[src/rtl/slot_pkg.sv]
// Shared types for the slot machine credit path: FSM states and credit width.
// No logic; latency and backpressure are defined by the modules that use these types.
package slot_pkg;

    localparam int CW_DEF = 5;

    typedef logic [CW_DEF-1:0] credit_t;

    typedef enum logic [2:0] {
        IDLE,
        REQ,
        WAIT_LOW,
        GAP,
        FAULT
    } state_e;

endpackage

[src/rtl/payout_timer.sv]
// Loadable down-counter with zero flag; a load takes effect on the next edge.
// Counts down one per cycle and holds at zero. It has no handshake and never stalls.
module payout_timer #(
    parameter int W = 4
) (
    input  logic         clk,
    input  logic         resetn,
    input  logic         load_i,
    input  logic [W-1:0] load_val_i,
    output logic         zero_o
);

    logic [W-1:0] cnt_q;

    always_ff @(posedge clk) begin
        if (!resetn) begin
            cnt_q <= '0;
        end else if (load_i) begin
            cnt_q <= load_val_i;
        end else if (cnt_q != '0) begin
            cnt_q <= cnt_q - W'(1);
        end
    end

    assign zero_o = (cnt_q == '0);

endmodule

[src/rtl/coin_payout_dispenser.sv]
// Pays the credit balance out one coin at a time over a req/ack handshake with the hopper.
// coin_req rises 1 cycle after the cashout edge; the hopper stalls payout by holding ack, bounded by a timeout.
module coin_payout_dispenser
    import slot_pkg::*;
#(
    parameter int CW             = CW_DEF,
    parameter int GAP_CYCLES     = 8,
    parameter int TIMEOUT_CYCLES = 1000
) (
    input  logic          clk,
    input  logic          resetn,
    input  logic          load,
    input  logic [CW-1:0] credit_in,
    input  logic          cashout,
    input  logic          coin_ack,
    input  logic          fault_clr,
    output logic          coin_req,
    output logic [CW-1:0] balance,
    output logic          busy,
    output logic          done,
    output logic          fault
);

    localparam int TMAX = (TIMEOUT_CYCLES > GAP_CYCLES) ? TIMEOUT_CYCLES : GAP_CYCLES;
    localparam int TW   = (TMAX > 1) ? $clog2(TMAX + 1) : 1;
    localparam logic [TW-1:0] TO_LD  = TW'(TIMEOUT_CYCLES - 1);
    localparam logic [TW-1:0] GAP_LD = (GAP_CYCLES > 0) ? TW'(GAP_CYCLES - 1) : '0;

    state_e        state_q;
    logic [CW-1:0] balance_q;
    logic          coin_req_q;
    logic          busy_q;
    logic          done_q;
    logic          fault_q;
    logic          cashout_q;

    logic          cashout_rise;
    logic          tmr_load;
    logic [TW-1:0] tmr_val;
    logic          tmr_zero;

    assign cashout_rise = cashout & ~cashout_q;

    // GAP and timeout never run together, so one timer serves both.
    // It is reloaded on every transition into REQ, WAIT_LOW or GAP.
    always_comb begin
        tmr_load = 1'b0;
        tmr_val  = TO_LD;
        case (state_q)
            IDLE:     tmr_load = !load && cashout_rise && (balance_q != '0);
            REQ:      tmr_load = coin_ack;
            WAIT_LOW: begin
                if (!coin_ack && (balance_q != '0)) begin
                    tmr_load = 1'b1;
                    tmr_val  = (GAP_CYCLES == 0) ? TO_LD : GAP_LD;
                end
            end
            GAP:      tmr_load = tmr_zero;
            default:  tmr_load = 1'b0;
        endcase
    end

    payout_timer #(.W(TW)) u_timer (
        .clk        (clk),
        .resetn     (resetn),
        .load_i     (tmr_load),
        .load_val_i (tmr_val),
        .zero_o     (tmr_zero)
    );

    always_ff @(posedge clk) begin
        if (!resetn) begin
            state_q    <= IDLE;
            balance_q  <= '0;
            coin_req_q <= 1'b0;
            busy_q     <= 1'b0;
            done_q     <= 1'b0;
            fault_q    <= 1'b0;
            cashout_q  <= 1'b0;
        end else begin
            cashout_q <= cashout;
            done_q    <= 1'b0;
            case (state_q)
                IDLE: begin
                    if (load) begin
                        balance_q <= credit_in;
                    end else if (cashout_rise) begin
                        if (balance_q != '0) begin
                            state_q    <= REQ;
                            coin_req_q <= 1'b1;
                            busy_q     <= 1'b1;
                        end else begin
                            done_q <= 1'b1;
                        end
                    end
                end
                REQ: begin
                    if (coin_ack) begin
                        if (balance_q != '0) begin
                            balance_q <= balance_q - CW'(1);
                        end
                        coin_req_q <= 1'b0;
                        state_q    <= WAIT_LOW;
                    end else if (tmr_zero) begin
                        coin_req_q <= 1'b0;
                        busy_q     <= 1'b0;
                        fault_q    <= 1'b1;
                        state_q    <= FAULT;
                    end
                end
                WAIT_LOW: begin
                    if (!coin_ack) begin
                        if (balance_q == '0) begin
                            busy_q  <= 1'b0;
                            done_q  <= 1'b1;
                            state_q <= IDLE;
                        end else if (GAP_CYCLES == 0) begin
                            coin_req_q <= 1'b1;
                            state_q    <= REQ;
                        end else begin
                            state_q <= GAP;
                        end
                    end else if (tmr_zero) begin
                        busy_q  <= 1'b0;
                        fault_q <= 1'b1;
                        state_q <= FAULT;
                    end
                end
                GAP: begin
                    if (tmr_zero) begin
                        coin_req_q <= 1'b1;
                        state_q    <= REQ;
                    end
                end
                FAULT: begin
                    if (fault_clr) begin
                        fault_q <= 1'b0;
                        state_q <= IDLE;
                    end
                end
                default: state_q <= IDLE;
            endcase
        end
    end

    assign coin_req = coin_req_q;
    assign balance  = balance_q;
    assign busy     = busy_q;
    assign done     = done_q;
    assign fault    = fault_q;

endmodule
[config.mk]
export PLATFORM = ihp-sg13g2
export DESIGN_NAME = coin_payout_dispenser
export DESIGN_NICKNAME = d
export VERILOG_FILES = /design/src/rtl/slot_pkg.sv /design/src/rtl/payout_timer.sv /design/src/rtl/coin_payout_dispenser.sv
export SDC_FILE = /design/constraint.sdc
export NUM_CORES = 1
export LEC_CHECK = 0
export BUFFER_PORTS_ARGS = -buffer_cell sg13g2_buf_2
export CORE_MARGIN = 24
export CORE_UTILIZATION = 45
export DETAILED_ROUTE_END_ITERATION = 7
export PLACE_DENSITY = 0.66
export SLEW_MARGIN = 0
export SYNTH_ARGS = -nofsm -noshare
export SYNTH_HDL_FRONTEND = slang
export SYNTH_SLANG_ARGS = --single-unit
[constraint.sdc]
create_clock -name clk -period 1.9 [get_ports clk]
set_clock_uncertainty 0.1 [all_clocks]
set_input_delay 0.285 -clock clk [delete_from_list [all_inputs] [get_ports clk]]
set_output_delay 0.285 -clock clk [all_outputs]
set_load 0.1 [all_outputs]
[ihp-sg13g2_excerpts/config.mk]
# Excerpt of ihp-sg13g2/config.mk
# The design's config.mk overrides what is set with ?=.
export DONT_USE_CELLS += \
sg13g2_lgcp_1 \
sg13g2_sighold \
sg13g2_slgcp_1 \
sg13g2_dfrbp_2
export IO_PLACER_V ?= Metal2
export IO_PLACER_H ?= Metal3
export CORE_MARGIN ?= 17.5
export PLACE_DENSITY ?= 0.65
export MIN_ROUTING_LAYER    ?= Metal2
export MAX_ROUTING_LAYER    ?= Metal5
[ihp-sg13g2_excerpts/tech.lef]
# Excerpt of ihp-sg13g2/lef/sg13g2_tech.lef
LAYER Metal1
  TYPE ROUTING ;
  DIRECTION HORIZONTAL ;
  PITCH 0.42 ;
  WIDTH 0.16 ;
END Metal1
LAYER Metal2
  TYPE ROUTING ;
  DIRECTION VERTICAL ;
  PITCH 0.48 ;
  WIDTH 0.20 ;
END Metal2
LAYER Metal3
  TYPE ROUTING ;
  DIRECTION HORIZONTAL ;
  PITCH 0.42 ;
  WIDTH 0.20 ;
END Metal3
LAYER Metal4
  TYPE ROUTING ;
  DIRECTION VERTICAL ;
  PITCH 0.48 ;
  WIDTH 0.20 ;
END Metal4
LAYER Metal5
  TYPE ROUTING ;
  DIRECTION HORIZONTAL ;
  PITCH 0.42 ;
  WIDTH 0.20 ;
END Metal5
# Excerpt of ihp-sg13g2/lef/sg13g2_stdcell.lef
SITE CoreSite
  CLASS CORE ;
  SIZE 0.48 BY 3.78 ;
END CoreSite
[ihp-sg13g2_excerpts/setRC.tcl]
# Excerpt of ihp-sg13g2/setRC.tcl
# kohm/um and pF/um, for estimates until the routed wires are extracted.
set_layer_rc -layer Metal2 -resistance 2.53519E-03 -capacitance 1.69121E-04
set_layer_rc -layer Metal3 -resistance 1.54329E-03 -capacitance 1.82832E-04
set_layer_rc -layer Metal4 -resistance 6.31424E-04 -capacitance 1.66454E-04
set_layer_rc -layer Metal5 -resistance 6.84051E-04 -capacitance 8.57431E-05
set_wire_rc -signal -resistance 2.07259E-03 -capacitance 1.73072E-04
set_wire_rc -clock -resistance 2.48603E-03 -capacitance 1.44812E-04
[ihp-sg13g2_excerpts/cells.lib]
/* An excerpt, not the whole library; the values are those that the flow read. It holds, for a
   selection of cell families, the type with the most instances after synthesis of run 1. It also
   covers part of the worst setup path after synthesis of run 1. Some of that path's arcs have their
   delay table, with only the index points near the path's slews and loads. Of an arc's conditions,
   only those that set its delay on the path are kept. Everything else is left out. */
/* ihp-sg13g2/lib/sg13g2_stdcell_typ_1p20V_25C.lib */
library (sg13g2_stdcell_typ_1p20V_25C) {
  delay_model : table_lookup;
  capacitive_load_unit (1,pf);
  leakage_power_unit : "1pW";
  time_unit : "1ns";
  voltage_unit : "1V";
  nom_temperature : 25;
  nom_voltage : 1.2;
  operating_conditions (sg13g2_stdcell_typ_1p20V_25C) {
    process : 1;
    temperature : 25;
    voltage : 1.2;
  }
  lu_table_template (TIMING_DELAY_7x7ds1) {
    variable_1 : input_net_transition;
    variable_2 : total_output_net_capacitance;
  }
  cell (sg13g2_a21oi_1) {
    area : 9.072;
    cell_leakage_power : 114.477;
    pin (Y) {
      direction : "output";
      function : "!((A1*A2)+B1)";
    }
    pin (A1) {
      direction : "input";
      capacitance : 0.00301392;
    }
    pin (A2) {
      direction : "input";
      capacitance : 0.00304949;
    }
    pin (B1) {
      direction : "input";
      capacitance : 0.00287829;
    }
  }
  cell (sg13g2_a21oi_2) {
    area : 14.5152;
    pin (Y) {
      direction : "output";
      function : "!((A1*A2)+B1)";
      timing () {
        related_pin : "A1";
        timing_sense : negative_unate;
        timing_type : combinational;
        cell_fall (TIMING_DELAY_7x7ds1) {
          index_1 ("0.0186, 0.0966");
          index_2 ("0.001, 0.0468");
          values ( \
            "0.0360945, 0.133629", \
            "0.0637239, 0.17566" \
          );
        }
      }
    }
    pin (A1) {
      direction : "input";
      capacitance : 0.00581304;
    }
    pin (A2) {
      direction : "input";
      capacitance : 0.00608028;
    }
    pin (B1) {
      direction : "input";
      capacitance : 0.00564011;
    }
  }
  cell (sg13g2_a221oi_1) {
    area : 14.5152;
    pin (Y) {
      direction : "output";
      function : "!((A1*A2)+(B1*B2)+C1)";
      timing () {
        related_pin : "A1";
        timing_sense : negative_unate;
        timing_type : combinational;
        when : "(A2 * B1 * !B2 * !C1)";
        cell_rise (TIMING_DELAY_7x7ds1) {
          index_1 ("0.0966, 0.174");
          index_2 ("0.001, 0.0234");
          values ( \
            "0.135137, 0.3378", \
            "0.154811, 0.360753" \
          );
        }
      }
    }
    pin (A1) {
      direction : "input";
      capacitance : 0.00296655;
    }
    pin (A2) {
      direction : "input";
      capacitance : 0.00300247;
    }
    pin (B1) {
      direction : "input";
      capacitance : 0.00292453;
    }
    pin (B2) {
      direction : "input";
      capacitance : 0.00302059;
    }
    pin (C1) {
      direction : "input";
      capacitance : 0.0028559;
    }
  }
  cell (sg13g2_and2_2) {
    area : 10.8864;
    pin (X) {
      direction : "output";
      function : "(A*B)";
      timing () {
        related_pin : "B";
        timing_sense : positive_unate;
        timing_type : combinational;
        cell_rise (TIMING_DELAY_7x7ds1) {
          index_1 ("0.0186, 0.0966");
          index_2 ("0.001, 0.0468");
          values ( \
            "0.0863817, 0.164218", \
            "0.119986, 0.198528" \
          );
        }
      }
    }
    pin (A) {
      direction : "input";
      capacitance : 0.00253864;
    }
    pin (B) {
      direction : "input";
      capacitance : 0.00255322;
    }
  }
  cell (sg13g2_buf_4) {
    area : 14.5152;
    pin (X) {
      direction : "output";
      function : "A";
      timing () {
        related_pin : "A";
        timing_sense : positive_unate;
        timing_type : combinational;
        cell_rise (TIMING_DELAY_7x7ds1) {
          index_1 ("0.0966, 0.174");
          index_2 ("0.001, 0.0936, 0.156");
          values ( \
            "0.112562, 0.189354, 0.233147", \
            "0.142069, 0.221334, 0.264958" \
          );
        }
      }
    }
    pin (A) {
      direction : "input";
      capacitance : 0.00370215;
    }
  }
  cell (sg13g2_dfrbpq_1) {
    area : 48.9888;
    cell_leakage_power : 510.516;
    pin (Q) {
      direction : "output";
      function : "IQ";
      timing () {
        related_pin : "CLK";
        timing_sense : non_unate;
        timing_type : rising_edge;
        cell_fall (TIMING_DELAY_7x7ds1) {
          index_1 ("0.0186, 0.0966, 0.174");
          index_2 ("0.108, 0.18, 0.3");
          values ( \
            "0.396453, 0.555453, 0.820278", \
            "0.434144, 0.593605, 0.857955", \
            "0.459339, 0.618299, 0.883161" \
          );
        }
      }
    }
    pin (CLK) {
      direction : "input";
      capacitance : 0.00276968;
    }
    pin (D) {
      direction : "input";
      capacitance : 0.00141962;
    }
    pin (RESET_B) {
      direction : "input";
      capacitance : 0.00508666;
    }
    ff (IQ,IQN) {
      clear : "RESET_B'";
      clocked_on : "CLK";
      next_state : "D";
    }
  }
  cell (sg13g2_nand2b_1) {
    area : 9.072;
    pin (Y) {
      direction : "output";
      function : "!(!A_N*B)";
      timing () {
        related_pin : "B";
        timing_sense : negative_unate;
        timing_type : combinational;
        cell_fall (TIMING_DELAY_7x7ds1) {
          index_1 ("0.174, 0.3294");
          index_2 ("0.001, 0.0234, 0.039");
          values ( \
            "0.0754259, 0.198831, 0.266945", \
            "0.0940075, 0.24977, 0.326231" \
          );
        }
      }
    }
    pin (A_N) {
      direction : "input";
      capacitance : 0.00224218;
    }
    pin (B) {
      direction : "input";
      capacitance : 0.00302537;
    }
  }
  cell (sg13g2_nor2_1) {
    area : 7.2576;
    cell_leakage_power : 82.9235;
    pin (Y) {
      direction : "output";
      function : "!(A+B)";
    }
    pin (A) {
      direction : "input";
      capacitance : 0.00304068;
    }
    pin (B) {
      direction : "input";
      capacitance : 0.00291906;
    }
  }
  cell (sg13g2_nor4_1) {
    area : 10.8864;
    pin (Y) {
      direction : "output";
      function : "!(A+B+C+D)";
      timing () {
        related_pin : "A";
        timing_sense : negative_unate;
        timing_type : combinational;
        cell_rise (TIMING_DELAY_7x7ds1) {
          index_1 ("0.3294, 0.6408");
          index_2 ("0.001, 0.0234, 0.039");
          values ( \
            "0.18102, 0.462158, 0.646941", \
            "0.208862, 0.519243, 0.710474" \
          );
        }
      }
    }
    pin (A) {
      direction : "input";
      capacitance : 0.00298675;
    }
    pin (B) {
      direction : "input";
      capacitance : 0.003003;
    }
    pin (C) {
      direction : "input";
      capacitance : 0.00297233;
    }
    pin (D) {
      direction : "input";
      capacitance : 0.00283259;
    }
  }
  cell (sg13g2_o21ai_1) {
    area : 9.072;
    cell_leakage_power : 126.64;
    pin (Y) {
      direction : "output";
      function : "!((A1+A2)*B1)";
    }
    pin (A1) {
      direction : "input";
      capacitance : 0.00337155;
    }
    pin (A2) {
      direction : "input";
      capacitance : 0.0033406;
    }
    pin (B1) {
      direction : "input";
      capacitance : 0.00320963;
    }
  }
}
# Cells and area after synthesis of run 1, for the excerpt's cell types
# cell_type count total_area_um2
set synth_cell_usage {}
lappend synth_cell_usage {dfrbpq_1 23 1126.7}
lappend synth_cell_usage {a21oi_1 19 172.4}
lappend synth_cell_usage {nor2_1 17 123.4}
lappend synth_cell_usage {o21ai_1 14 127.0}
lappend synth_cell_usage {nand2b_1 5 45.4}
lappend synth_cell_usage {nor4_1 4 43.5}
lappend synth_cell_usage {a21oi_2 3 43.5}
lappend synth_cell_usage {a221oi_1 3 43.5}
lappend synth_cell_usage {buf_4 3 43.5}
lappend synth_cell_usage {and2_2 1 10.9}
lappend synth_cell_usage {{other types (22)} 65 647.7}
lappend synth_cell_usage {{all cells} 157 2427.6}

# Worst setup path after synthesis of run 1, arc by arc
# Ideal clock, no wire load.
dict set report synth_path_start {
  path_type {flip-flop to flip-flop}
  launch_clock_arrival_ns 0.0000
}
# cell_type arc edges input_transition_ns output_load_pF arc_delay_ns
set synth_arcs {}
lappend synth_arcs {dfrbpq_1 {CLK -> Q} {rise -> fall} 0.0000 0.1148 0.4026}
lappend synth_arcs {nor4_1 {A -> Y} {fall -> rise} 0.3517 0.0061 0.2471}
lappend synth_arcs {nand2b_1 {B -> Y} {rise -> fall} 0.2050 0.0174 0.1744}
lappend synth_arcs {a221oi_1 {A1 -> Y} {fall -> rise} 0.1309 0.0039 0.1699}
lappend synth_arcs {buf_4 {A -> X} {rise -> rise} 0.1186 0.0206 0.1374}
lappend synth_arcs {and2_2 {B -> X} {rise -> rise} 0.0418 0.0173 0.1241}
lappend synth_arcs {a21oi_2 {A1 -> Y} {rise -> fall} 0.0540 0.0014 0.0496}
dict set report synth_path_end {
  arrival_time_ns 1.3052
  t_required_ns 1.6779
  setup_slack_ns 0.3727
}

==> summary by stage, run 1 <==
GRT
The largest net degree at the start of global routing is 9. Global routing used under 10% of the available tracks across all layers. The via count of the first global-routing pass was around 1,200.

The number of antenna violations at the first check in global routing was 0. The first global-routing pass estimated 6.95 mm of wire. After global routing the overflow that remains totals 0.

Timing
Setup violations remaining at the end of the flow were counted as 0. The final hold slack is between 100 and 150 ps. For the finished layout, the period the worst path requires is about 1500 ps. The final setup slack of the worst path is around 370 ps.

The worst path uses between 80 and 90% of the clock period. Setup repair after global routing left no endpoint under its margin. The number of hold violations in the final report is 0. The timing-limited maximum frequency is 655 MHz. The measured slew at the worst slew-check pin is slightly above 300 ps.

The max-fanout violation count is 0. The sum of negative setup slack is 0 ps. The worst slew margin relative to its limit is 87.7%.

The number of max-slew violations in the final report is 0.

Setup path
The element type at the critical path start is a flop. The critical path in this run is classified as flop to flop. The worst path arrival time is 1490 ps. The kind of capture point of the worst setup path is a flop. Walking the worst path, the cells encountered are nor4_1, nand2b_1, a221oi_1, nand3_1, a21oi_1.

In this run the worst path has a maximum fanout of 6. In this design, the stage delay of the slowest critical-path cell is around 330 ps. The worst-path cell with the longest stage delay is a221oi_1. STA puts the critical path data required time at about 1900 ps.

Yosys
The cell count after synthesis came out at 157. Summing every instance area after synthesis gives ~2400 sq um. The share of the yosys chip area belonging to registers is between 40% and 50%. The synthesized design contains 23 register bits. The count of different cell masters after synthesis is 32. A synthesized cell averages around 15 sq um. For this run, the leading register cell type out of synthesis is dfrbpq_1.

For this run, the number of Yosys warnings is 1.

Layout
The final layout net count is about 220. Leaving out fill and tap cells, the most frequent cells in the layout are dfrbpq_1 (23), tiehi (23), a21oi_1 (19), buf_2 (19), nor2_1 (17). 0 antenna diodes ended up in the layout. The proportion of layout cells with a drive suffix above 1 is between 10% and 20%. The filler cells instantiated in the layout total between 200 and 300. From synthesis to final layout, the design area changed by 15.3%.

Floorplanning
The die covers 14,800 sq um. The total area inside the core boundary comes to 5000 sq um. In this run the core area contains 18 standard-cell rows. The height of the chip is 121 um.

The design received a total of 0 well taps at floorplan. The I/O pin total is 20. For this configuration, the core starts out at a cell density of roughly 49%.

The horizontal die dimension is between 100 and 150 um.

Clock tree
Once the clock tree was built, the setup fixing pass inserted 0 buffers. TritonCTS created 5 clock buffers. The clock drives 23 sinks. The longest clock path from root to sink contains 2 buffers. After clock tree synthesis, the flow added hold-fix buffers numbering 0. The count of instances resized after the clock tree is built is 0.

The H-tree was split into 2 levels. Clock latency on the worst-skew pair, taken at its later pin, is roughly 200 ps. The TritonCTS clock tree is built. Clock-pin slew was measured on the worst setup and hold paths at approximately 50 ps. The cell sitting at the root of the clock tree is a buf_4.

Placed design
The number of buffer cells added on primary ports is 19. Summed over all nets, the half-perimeter wirelength after detailed placement is around 3.3 mm. At the placement stage, the worst setup path has a slack of between 300 and 400 ps.

Routability-driven placement finished with a final weighted congestion of ~0.47.

Flow run
The tool flagged a number of max-cap violations equal to 0.

Detailed routing
The count of antenna-violating nets left after detailed routing is 0. The detailed-route DRC error count is 0. The total wire length is ~4.2 mm. Dividing the detail-routed wire length by the instance count gives between 20 and 25 um. The first detailed-routing pass ran for 4 iterations. For this block, the via count after detailed routing is ~1,200. After detailed routing, the number of vias per cell comes to roughly 5.7. The first-iteration detailed-routing DRC count is 52.

Run status
The flow ran to the end, and the final reports show no timing, DRC or antenna violations.

Power and ir drop
The static leakage is 147 nW. Power spread over the standard cell area amounts to around 530 nW/um^2. The maximum VDD drop is a little under 4000 uV.

Hold path
The min-delay analysis places its worst path in the category input port to flop.
state kept, by name, summed over array words and instances, names as in the netlist:
register	count
u_timer.cnt_q	10
coin_req	1
balance	5
state_q	3
cashout_q	1
busy	1
done	1
fault	1
metal layers:
metal	global-route usage [%]	vias to the layer above	wire, um
Metal1	-	640	-
Metal3	7.02	15	1900
Metal2	11.0	509	2250
Metal5	0	-	2
Metal4	0	2	45
cell usage after synthesis (4+ instances only):
cell      number  area, sq um
mux2_1         4         72.6
and2_1         4         36.3
nor3_1        11         99.8
nor2_1        17          123
dfrbpq_1      23         1130
o21ai_1       14          127
nor4_1         4         43.5
nand2b_1       5         45.4
nand2_1       13         94.3
inv_1          6         32.7
a21oi_1       19          172
critical path: cells and delay by family (launching register included):
| family | cells | cell delay [ps] |
|---|---|---|
| simple gates | 3 | 640 |
| compound gates | 2 | 420 |
| flops | 1 | 220 |
path summary, 6_finish.rpt:
kind	startpoint	slack [ps]	depth (start not counted)	end
setup / recovery	balance[1]$_SDFFE_PN0P_	370	5	u_timer.cnt_q[4]$_SDFFE_PN0P_
hold / removal	fault_clr	140	2	fault$_SDFFE_PN0P_
setup reg to reg	balance[1]$_SDFFE_PN0P_	370	5	u_timer.cnt_q[4]$_SDFFE_PN0P_
hold reg to reg	fault$_SDFFE_PN0P_	210	2	fault$_SDFFE_PN0P_
layout make-up:
type	instances	area (sq um)	share of cell area, %
tie cells	23	167	5.96
clock buffers	5	72.6	2.59
repair buffers	26	223	7.97
multi-input cells	118	1160	41.3
clock inverters	1	5.44	0.194
inverters	8	47.2	1.69
flip-flops and latches	23	1130	40.2
metrics by stage:
stage | cells | area (sq um) | util [%] | power (mW)
after floorplan | 179 | 2590 | - | 1.20
after CTS | 204 | 2800 | 56.0 | 1.49
after global placement | 198 | 2720 | 54.5 | 1.27
after global routing | 204 | 2800 | 56.0 | 1.57
after detailed placement | 198 | 2720 | 54.5 | 1.28
final | 204 | 2800 | 56.0 | 1.48
logic make-up (layout without fill, tap and decap cells):
kind of cell    after synthesis  after routing  synth area share, %
buf+inv                      15             40                 5.61
mux                           4              4                 2.99
flops                        23             23                 46.4
other cells                   1             23                0.299
simple gates                 68             68                 25.1
compound gates               44             44                 18.4
xor+xnor                      2              2                 1.20
power breakdown:
part	total (mW)	switching (mW)	internal (mW)
Combinational	0.443	0.274	0.169
Clock	0.205	0.107	0.0986
Sequential	0.831	0.0494	0.782
Total	1.48	0.430	1.05
(Power assumes the default switching activity.)
==> inputs of run 2 (changes only) <==
--- a/config.mk
+++ b/config.mk
@@ -9,7 +9,7 @@
 export CORE_MARGIN = 24
 export CORE_UTILIZATION = 45
 export DETAILED_ROUTE_END_ITERATION = 7
-export PLACE_DENSITY = 0.66
+export PLACE_DENSITY = 0.68
 export SLEW_MARGIN = 0
 export SYNTH_ARGS = -nofsm -noshare
 export SYNTH_HDL_FRONTEND = slang
==> constraint.sdc (replaced) <==
create_clock -name clk -period 1.4 [get_ports clk]
set_clock_uncertainty 0.1 [all_clocks]
set_input_delay 0.21 -clock clk [delete_from_list [all_inputs] [get_ports clk]]
set_output_delay 0.21 -clock clk [all_outputs]
set_load 0.1 [all_outputs]
==> run 2 against run 1 <==
Flip-flop and latch count unchanged. Non-clock buffer count is 4 higher. Count of clock-buffer cells in the layout rose by 2. Maximum frequency increased by 16%. Critical path depth increased by 1. Via count rose by 5.4%. Combinational power is 44% higher. Worst setup slack got worse by 290 ps. Clock power up 44%. Global-route usage fell by 0.092 points. Die area did not move. Final area is 2.9% higher. Highest routed layer is now Metal4.
==> summary by stage, run 2 (synthesis results as in run 1) <==
Run status
The run finished with clean final reports.

Layout
The area of all placed cells without fillers was 2880 sq um (+2.9%). The most frequent standard cell in the layout excluding fill and tap cells is tiehi. The proportion of layout cells with a drive suffix above 1 is 19.0% (+2.9 points). The largest register by flop count is u_timer.cnt_q. The area of the multi-input gates is 1190 sq um (+2.5%). The number of flip-flops under the largest register name is 10 (unchanged). The area used by sequential logic in the layout was 1130 sq um (+0.64%).

The final layout net count is 220 (+1.9%). The number of fill cells is 275 (-4.8%). The antenna cell count came to 0 (unchanged).

The utilization after layout is 57.6% (+1.6 points). The area growth from synthesis to layout is 18.6%. In the layout the commonest cells are tiehi (23), a21oi_1 (19), dfrbpq_1 (19), buf_2 (19), nor2_1 (17).

Detailed routing
The total length of routed Metal3 wires was 2.01 mm (+5.8%). The first-pass iteration count of the detailed router is 4 (unchanged). The post-detailed-route wirelength per cell is 21.0 um (+2.0%). The amount of wire on Metal4 after detailed routing is 135 um (+200%). The Metal2 wire length is 2.27 mm (+0.62%).

The detailed-route DRC error count is 0 (unchanged). The number of vias per cell is 5.85 (+2.4%). The via count of the routed design came to 1,229 (+5.4%).

The total wire length came to 4.42 mm (+5.0%). The count of antenna-violating nets left after detailed routing is 0 (unchanged). The first-iteration detailed-routing DRC count is 145 (+180%).

Floorplanning
The number of standard-cell rows in the floorplan came to 18 (unchanged). The horizontal die dimension is 121 um (unchanged). The I/O pin total was 20 (unchanged). The number of well taps is 0 (unchanged).

The placeable core region is 5000 sq um (unchanged). The starting utilization of the core area is 48.6% (unchanged). The total die area was 14,800 sq um (unchanged). The height of the chip is 121 um (unchanged).

GRT
The sum of overflow across all layers after global routing was 0 (unchanged). The largest net degree at the start of global routing is 9 (unchanged). The layer with the highest usage after global routing is Metal2. The global-route track usage on Metal4 is 0% (unchanged).

The Metal2 track demand over resource in global routing is 10.4% (-0.62 points). The number of antenna violations at the first check in global routing was 0 (unchanged). The Metal3 routing resource usage after global routing is 7.17% (+0.15 points). The global-route wire length before repair came to 7.08 mm (+2.0%). The via count of the first global-routing pass came to 1,247 (+5.1%).

The combined global-route utilization of all metal layers is 4.30% (-0.092 points).

Setup path
The worst-path maximum fanout is 6 (unchanged). Tracing the worst setup path back leads to its startpoint at u_timer.cnt_q[4]$_SDFFE_PN0P_. The kind of capture point of the worst setup path is a flop. The startpoint-to-endpoint class of the critical path is flop to flop. STA classifies the critical path startpoint as a flop. The worst path arrival time is 1280 ps (-210 ps). The required time of the critical path is 1370 ps (-500 ps). The origin of the critical flop-to-flop path is u_timer.cnt_q[4]$_SDFFE_PN0P_.

Clock tree
The clock buffer count from CTS was 5 (unchanged). The library cell used as clock root buffer is buf_4. The number of H-tree levels is 2 (unchanged).

The clock transition at the registers of the reported paths was 50 ps (about the same). The clock insertion delay at the later pin of the skew report was 190 ps (about the same). The maximum clock path buffer count is 2 (unchanged).

The sink count of the clock tree is 23 (unchanged). TritonCTS built the clock tree.

Timing
The fraction of the cycle the final worst path needs came to 93.8% (+13 points). The max-fanout violation count was 0 (unchanged). The final setup slack of the worst path came to 87.0 ps (-287 ps). The number of max-slew violations in the final report came to 0 (unchanged). The timing-limited maximum frequency is 762 MHz (+16%).

The final number of setup-violating endpoints came to 0 (unchanged). The sum of negative setup slack is 0 ps (unchanged). The number of hold violations in the final report is 0 (unchanged).

Setup repair after global routing left no endpoint under its margin. The clock period minus final worst setup slack was 1310 ps (-213 ps). The measured slew at the worst slew-check pin is 334 ps (+25.6 ps).

The worst slew margin relative to its limit is 86.7% (-1.0 points).

Power and ir drop
The maximum VDD drop is 5010 uV (+30%). The static leakage is 145 nW (-1.6%). The total power per unit cell area is 721 nW/um^2 (+36%).

Flow run
The number of max-cap violations is 0 (unchanged).

Placed design
The worst setup slack after placement is 89.6 ps (-279 ps). The number of buffer cells added on primary ports is 19 (unchanged). The HPWL after detailed placement is 3.50 mm (+4.9%).

The cell area after placement is 2760 sq um (+1.3%). The routability congestion estimate came to 0.476 (+0.49%).

Hold path
In this run the worst hold path is classified as input port to flop. The beginning of the worst hold path is cashout.
==> run 2: cell type report <==
cell class | instances | area share [%]
Clock buffer | 7 | 3.02
Sequential cell | 23 | 39.4
Inverter | 8 | 1.64
Multi-Input combinational cell | 118 | 41.2
Clock inverter | 1 | 0.189
Tie cell | 23 | 5.80
Timing Repair Buffer | 30 | 8.76
==> run 2: worst max-delay path: stages, from the launching register on <==
cell and delay, ps:
dfrbpq_1 220, or4_2 290, nor4_2 140, buf_1 190, o21ai_1 90, o21ai_1 70
a21oi_1 100
==> run 2: final timing paths <==
check,end,slack [ps],cells after the start
min reg2reg,fault$_SDFFE_PN0P_,210,2
max,coin_req$_SDFFE_PN0P_,90,6
min,cashout_q$_SDFF_PN0_,70,2
max reg2reg,coin_req$_SDFFE_PN0P_,90,6
==> run 2: through the flow <==
stage          instances  total power, mW  hold slack [ps]
3_3_place_gp         202             1.74              189
2_1_floorplan        179             1.63              195
4_1_cts              210             2.06             61.2
3_5_place_dp         202             1.76              205
6_report             210             2.08             69.5
5_1_grt              210             2.19             54.5
==> run 2: metal layers <==
metal	vias to the layer above	share of wire, %
Metal3	43	46
Metal5	-	0
Metal2	536	51
Metal4	0	3.1
Metal1	650	-
==> run 2: power breakdown <==
group,switching [mW],total [mW],internal (mW)
sequential,0.0771,1.14,1.06
clock,0.146,0.296,0.150
combinational,0.387,0.639,0.251
total,0.610,2.08,1.47
==> run 2: timing repair <==
| item | in CTS | in global routing |
|---|---|---|
| resized for setup | 0 | 3 |
| setup buffers | 0 | 0 |
| hold buffers | 0 | 0 |
| setup endpoints to repair | 0 | 10 |
==> inputs of run 3 (changes only) <==
--- a/config.mk
+++ b/config.mk
@@ -9,7 +9,8 @@
 export CORE_MARGIN = 24
 export CORE_UTILIZATION = 45
 export DETAILED_ROUTE_END_ITERATION = 7
-export PLACE_DENSITY = 0.68
+export HOLD_SLACK_MARGIN = 0.02
+export PLACE_DENSITY = 0.77
 export SLEW_MARGIN = 0
 export SYNTH_ARGS = -nofsm -noshare
 export SYNTH_HDL_FRONTEND = slang
==> run 3 against run 2 <==
Sequential power hardly changed. Via count is 0.33% lower. Worst hold slack worse by 4.0 ps. Worst setup slack worse by 5.9 ps. Count of clock-buffer cells in the layout is 1 lower. Clock power hardly changed. Maximum frequency is 0.44% lower. Final area is 0.82% lower. Core utilization is 0.47 points lower. Register-to-register slack hardly changed. Critical endpoint is now u_timer.cnt_q[7]$_SDFFE_PN0P_. Highest routed layer unchanged.
==> summary by stage, run 3 (synthesis results as in run 1) <==
GRT
The combined global-route utilization of all metal layers is 4.36% (+0.064 points). The largest net degree at the start of global routing was 9 (unchanged). The global-route wire length before repair is 7.03 mm (-0.71%).

The number of antenna violations at the first check in global routing was 0 (unchanged). The via count of the first global-routing pass is 1,241 (-0.48%). The sum of overflow across all layers after global routing is 0 (unchanged).

Detailed routing
The post-detailed-route wirelength per cell is 21.7 um (+3.2%). The first-pass iteration count of the detailed router came to 4 (unchanged). The detailed-route DRC error count came to 0 (unchanged). The first-iteration detailed-routing DRC count is 127 (-12%).

The number of vias per cell is 5.89 (+0.63%). The total wire length is 4.52 mm (+2.3%). The via count of the routed design is 1,225 (-0.33%). The count of antenna-violating nets left after detailed routing is 0 (unchanged).

Layout
The area growth from synthesis to layout is 17.6%. The largest register by flop count is u_timer.cnt_q. The proportion of layout cells with a drive suffix above 1 was 19.2% (+0.18 points). The number of flip-flops under the largest register name was 10 (unchanged). The library cell used most frequently in the layout, excluding fill and tap cells, is tiehi.

The number of fill cells came to 292 (+6.2%). The antenna cell count was 0 (unchanged). The top cell types in the final layout, fill and taps aside, are tiehi (23), buf_2 (20), a21oi_1 (19), dfrbpq_1 (19), nor2_1 (17). The final layout net count is 219 (-0.45%).

Setup path
The kind of capture point of the worst setup path is a flop. The critical path in this run is classified as flop to flop. The required time of the critical path is 1370 ps (about the same). The worst-path maximum fanout is 4 (-2). The worst setup path is launched from a flop. The worst path arrival time is 1290 ps (about the same).

Clock tree
The clock insertion delay at the later pin of the skew report is 200 ps (about the same). The hold buffer count at CTS came to 0 (unchanged). The TritonCTS clock tree is built. The count of instances resized after the clock tree is built is 0 (unchanged).

The number of H-tree levels was 2 (unchanged). The clock transition at the registers of the reported paths was 50 ps (about the same). The clock buffer count from CTS was 5 (unchanged).

The post-CTS setup buffer count is 0 (unchanged). The library cell used as clock root buffer is buf_4. The sink count of the clock tree is 23 (unchanged).

The maximum clock path buffer count is 2 (unchanged).

Placed design
The routability congestion estimate came to 0.463 (-2.8%). The HPWL after detailed placement is 3.49 mm (-0.30%). The number of buffer cells added on primary ports is 19 (unchanged).

Floorplanning
The number of well taps came to 0 (unchanged). The starting utilization of the core area is 48.6% (unchanged). The height of the chip is 121 um (unchanged). The I/O pin total is 20 (unchanged). The number of standard-cell rows in the floorplan is 18 (unchanged). The total die area is 14,800 sq um (unchanged).

The placeable core region is 5000 sq um (unchanged). The horizontal die dimension was 121 um (unchanged).

Power and ir drop
The total power per unit cell area is 722 nW/um^2 (+0.16%). The maximum VDD drop came to 4580 uV (-8.6%). The overall power consumption is 2.06 mW (-0.66%). The static leakage was 142 nW (-1.8%).

Timing
The max-fanout violation count is 0 (unchanged). The fraction of the cycle the final worst path needs is 94.2% (+0.42 points). The worst slew margin relative to its limit is 87.4% (+0.68 points). Setup repair after global routing could not meet its margin everywhere. The number of max-slew violations in the final report came to 0 (unchanged). The measured slew at the worst slew-check pin is 317 ps (-17.2 ps). The timing-limited maximum frequency is 758 MHz (-0.44%). The sum of negative setup slack came to 0 ps (unchanged). The number of hold violations in the final report is 0 (unchanged). The final number of setup-violating endpoints came to 0 (unchanged). The clock period minus final worst setup slack is 1320 ps (+5.86 ps).

Hold path
The type of the most critical hold path is input port to flop.

Flow run
The number of max-cap violations was 0 (unchanged).

Run status
The flow ran to the end, and the final reports show no timing, DRC or antenna violations.
==> run 3: cell count changes in the layout (fill, tap and decap cells not counted) <==
cell / change
buf_1: -3
nor4_1: +1
nor4_2: -1
buf_2: +1
==> run 3: final cells by class <==
cell class	instances	area, sq um	area share, %
Clock buffer	6	79.8	2.80
Inverter	8	47.2	1.65
Timing Repair Buffer	29	247	8.64
Clock inverter	1	5.44	0.191
Tie cell	23	167	5.84
Sequential cell	23	1130	39.7
Multi-Input combinational cell	118	1180	41.2
==> run 3: worst max-delay path: stages, from the launching register on <==
cell	delay, ps
dfrbpq_1	200
or4_1	280
buf_1	120
nor4_1	190
xor2_1	160
nand2_1	60
a21oi_1	80
==> run 3: worst paths after layout <==
check                           startpoint                             to  slack (ps)  cells past startpoint
max          u_timer.cnt_q[0]$_SDFFE_PN0P_  u_timer.cnt_q[7]$_SDFFE_PN0P_          80                      6
min                                cashout           cashout_q$_SDFF_PN0_          70                      2
max reg2reg  u_timer.cnt_q[0]$_SDFFE_PN0P_  u_timer.cnt_q[7]$_SDFFE_PN0P_          80                      6
min reg2reg             fault$_SDFFE_PN0P_             fault$_SDFFE_PN0P_         210                      2
==> run 3: report_power, final <==
part	total [mW]	switching [mW]	internal [mW]
sequential	1.14	0.0752	1.06
combinational	0.628	0.381	0.247
clock	0.295	0.153	0.142
total	2.06	0.609	1.45
==> run 3: metal layers <==
layer	global-route usage, %	vias up	routed length [um]
Metal2	10.6	549	2320
Metal1	-	645	-
Metal5	0	-	0
Metal3	7.27	31	2060
Metal4	0	0	136
==> run 3: per-stage QoR <==
stage | hold slack (ps) | cell area [sq um] | setup slack [ps] | util (%) | std cells
6_report | 65.5 | 2860 | 81.1 | 57.2 | 208
2_1_floorplan | 195 | 2590 | 12.9 | - | 179
5_1_grt | 54.8 | 2860 | -13.1 | 57.2 | 208
3_5_place_dp | 196 | 2750 | 102 | 55.0 | 201
3_3_place_gp | 195 | 2750 | 114 | 55.0 | 201
4_1_cts | 59.4 | 2840 | 78.4 | 56.8 | 208
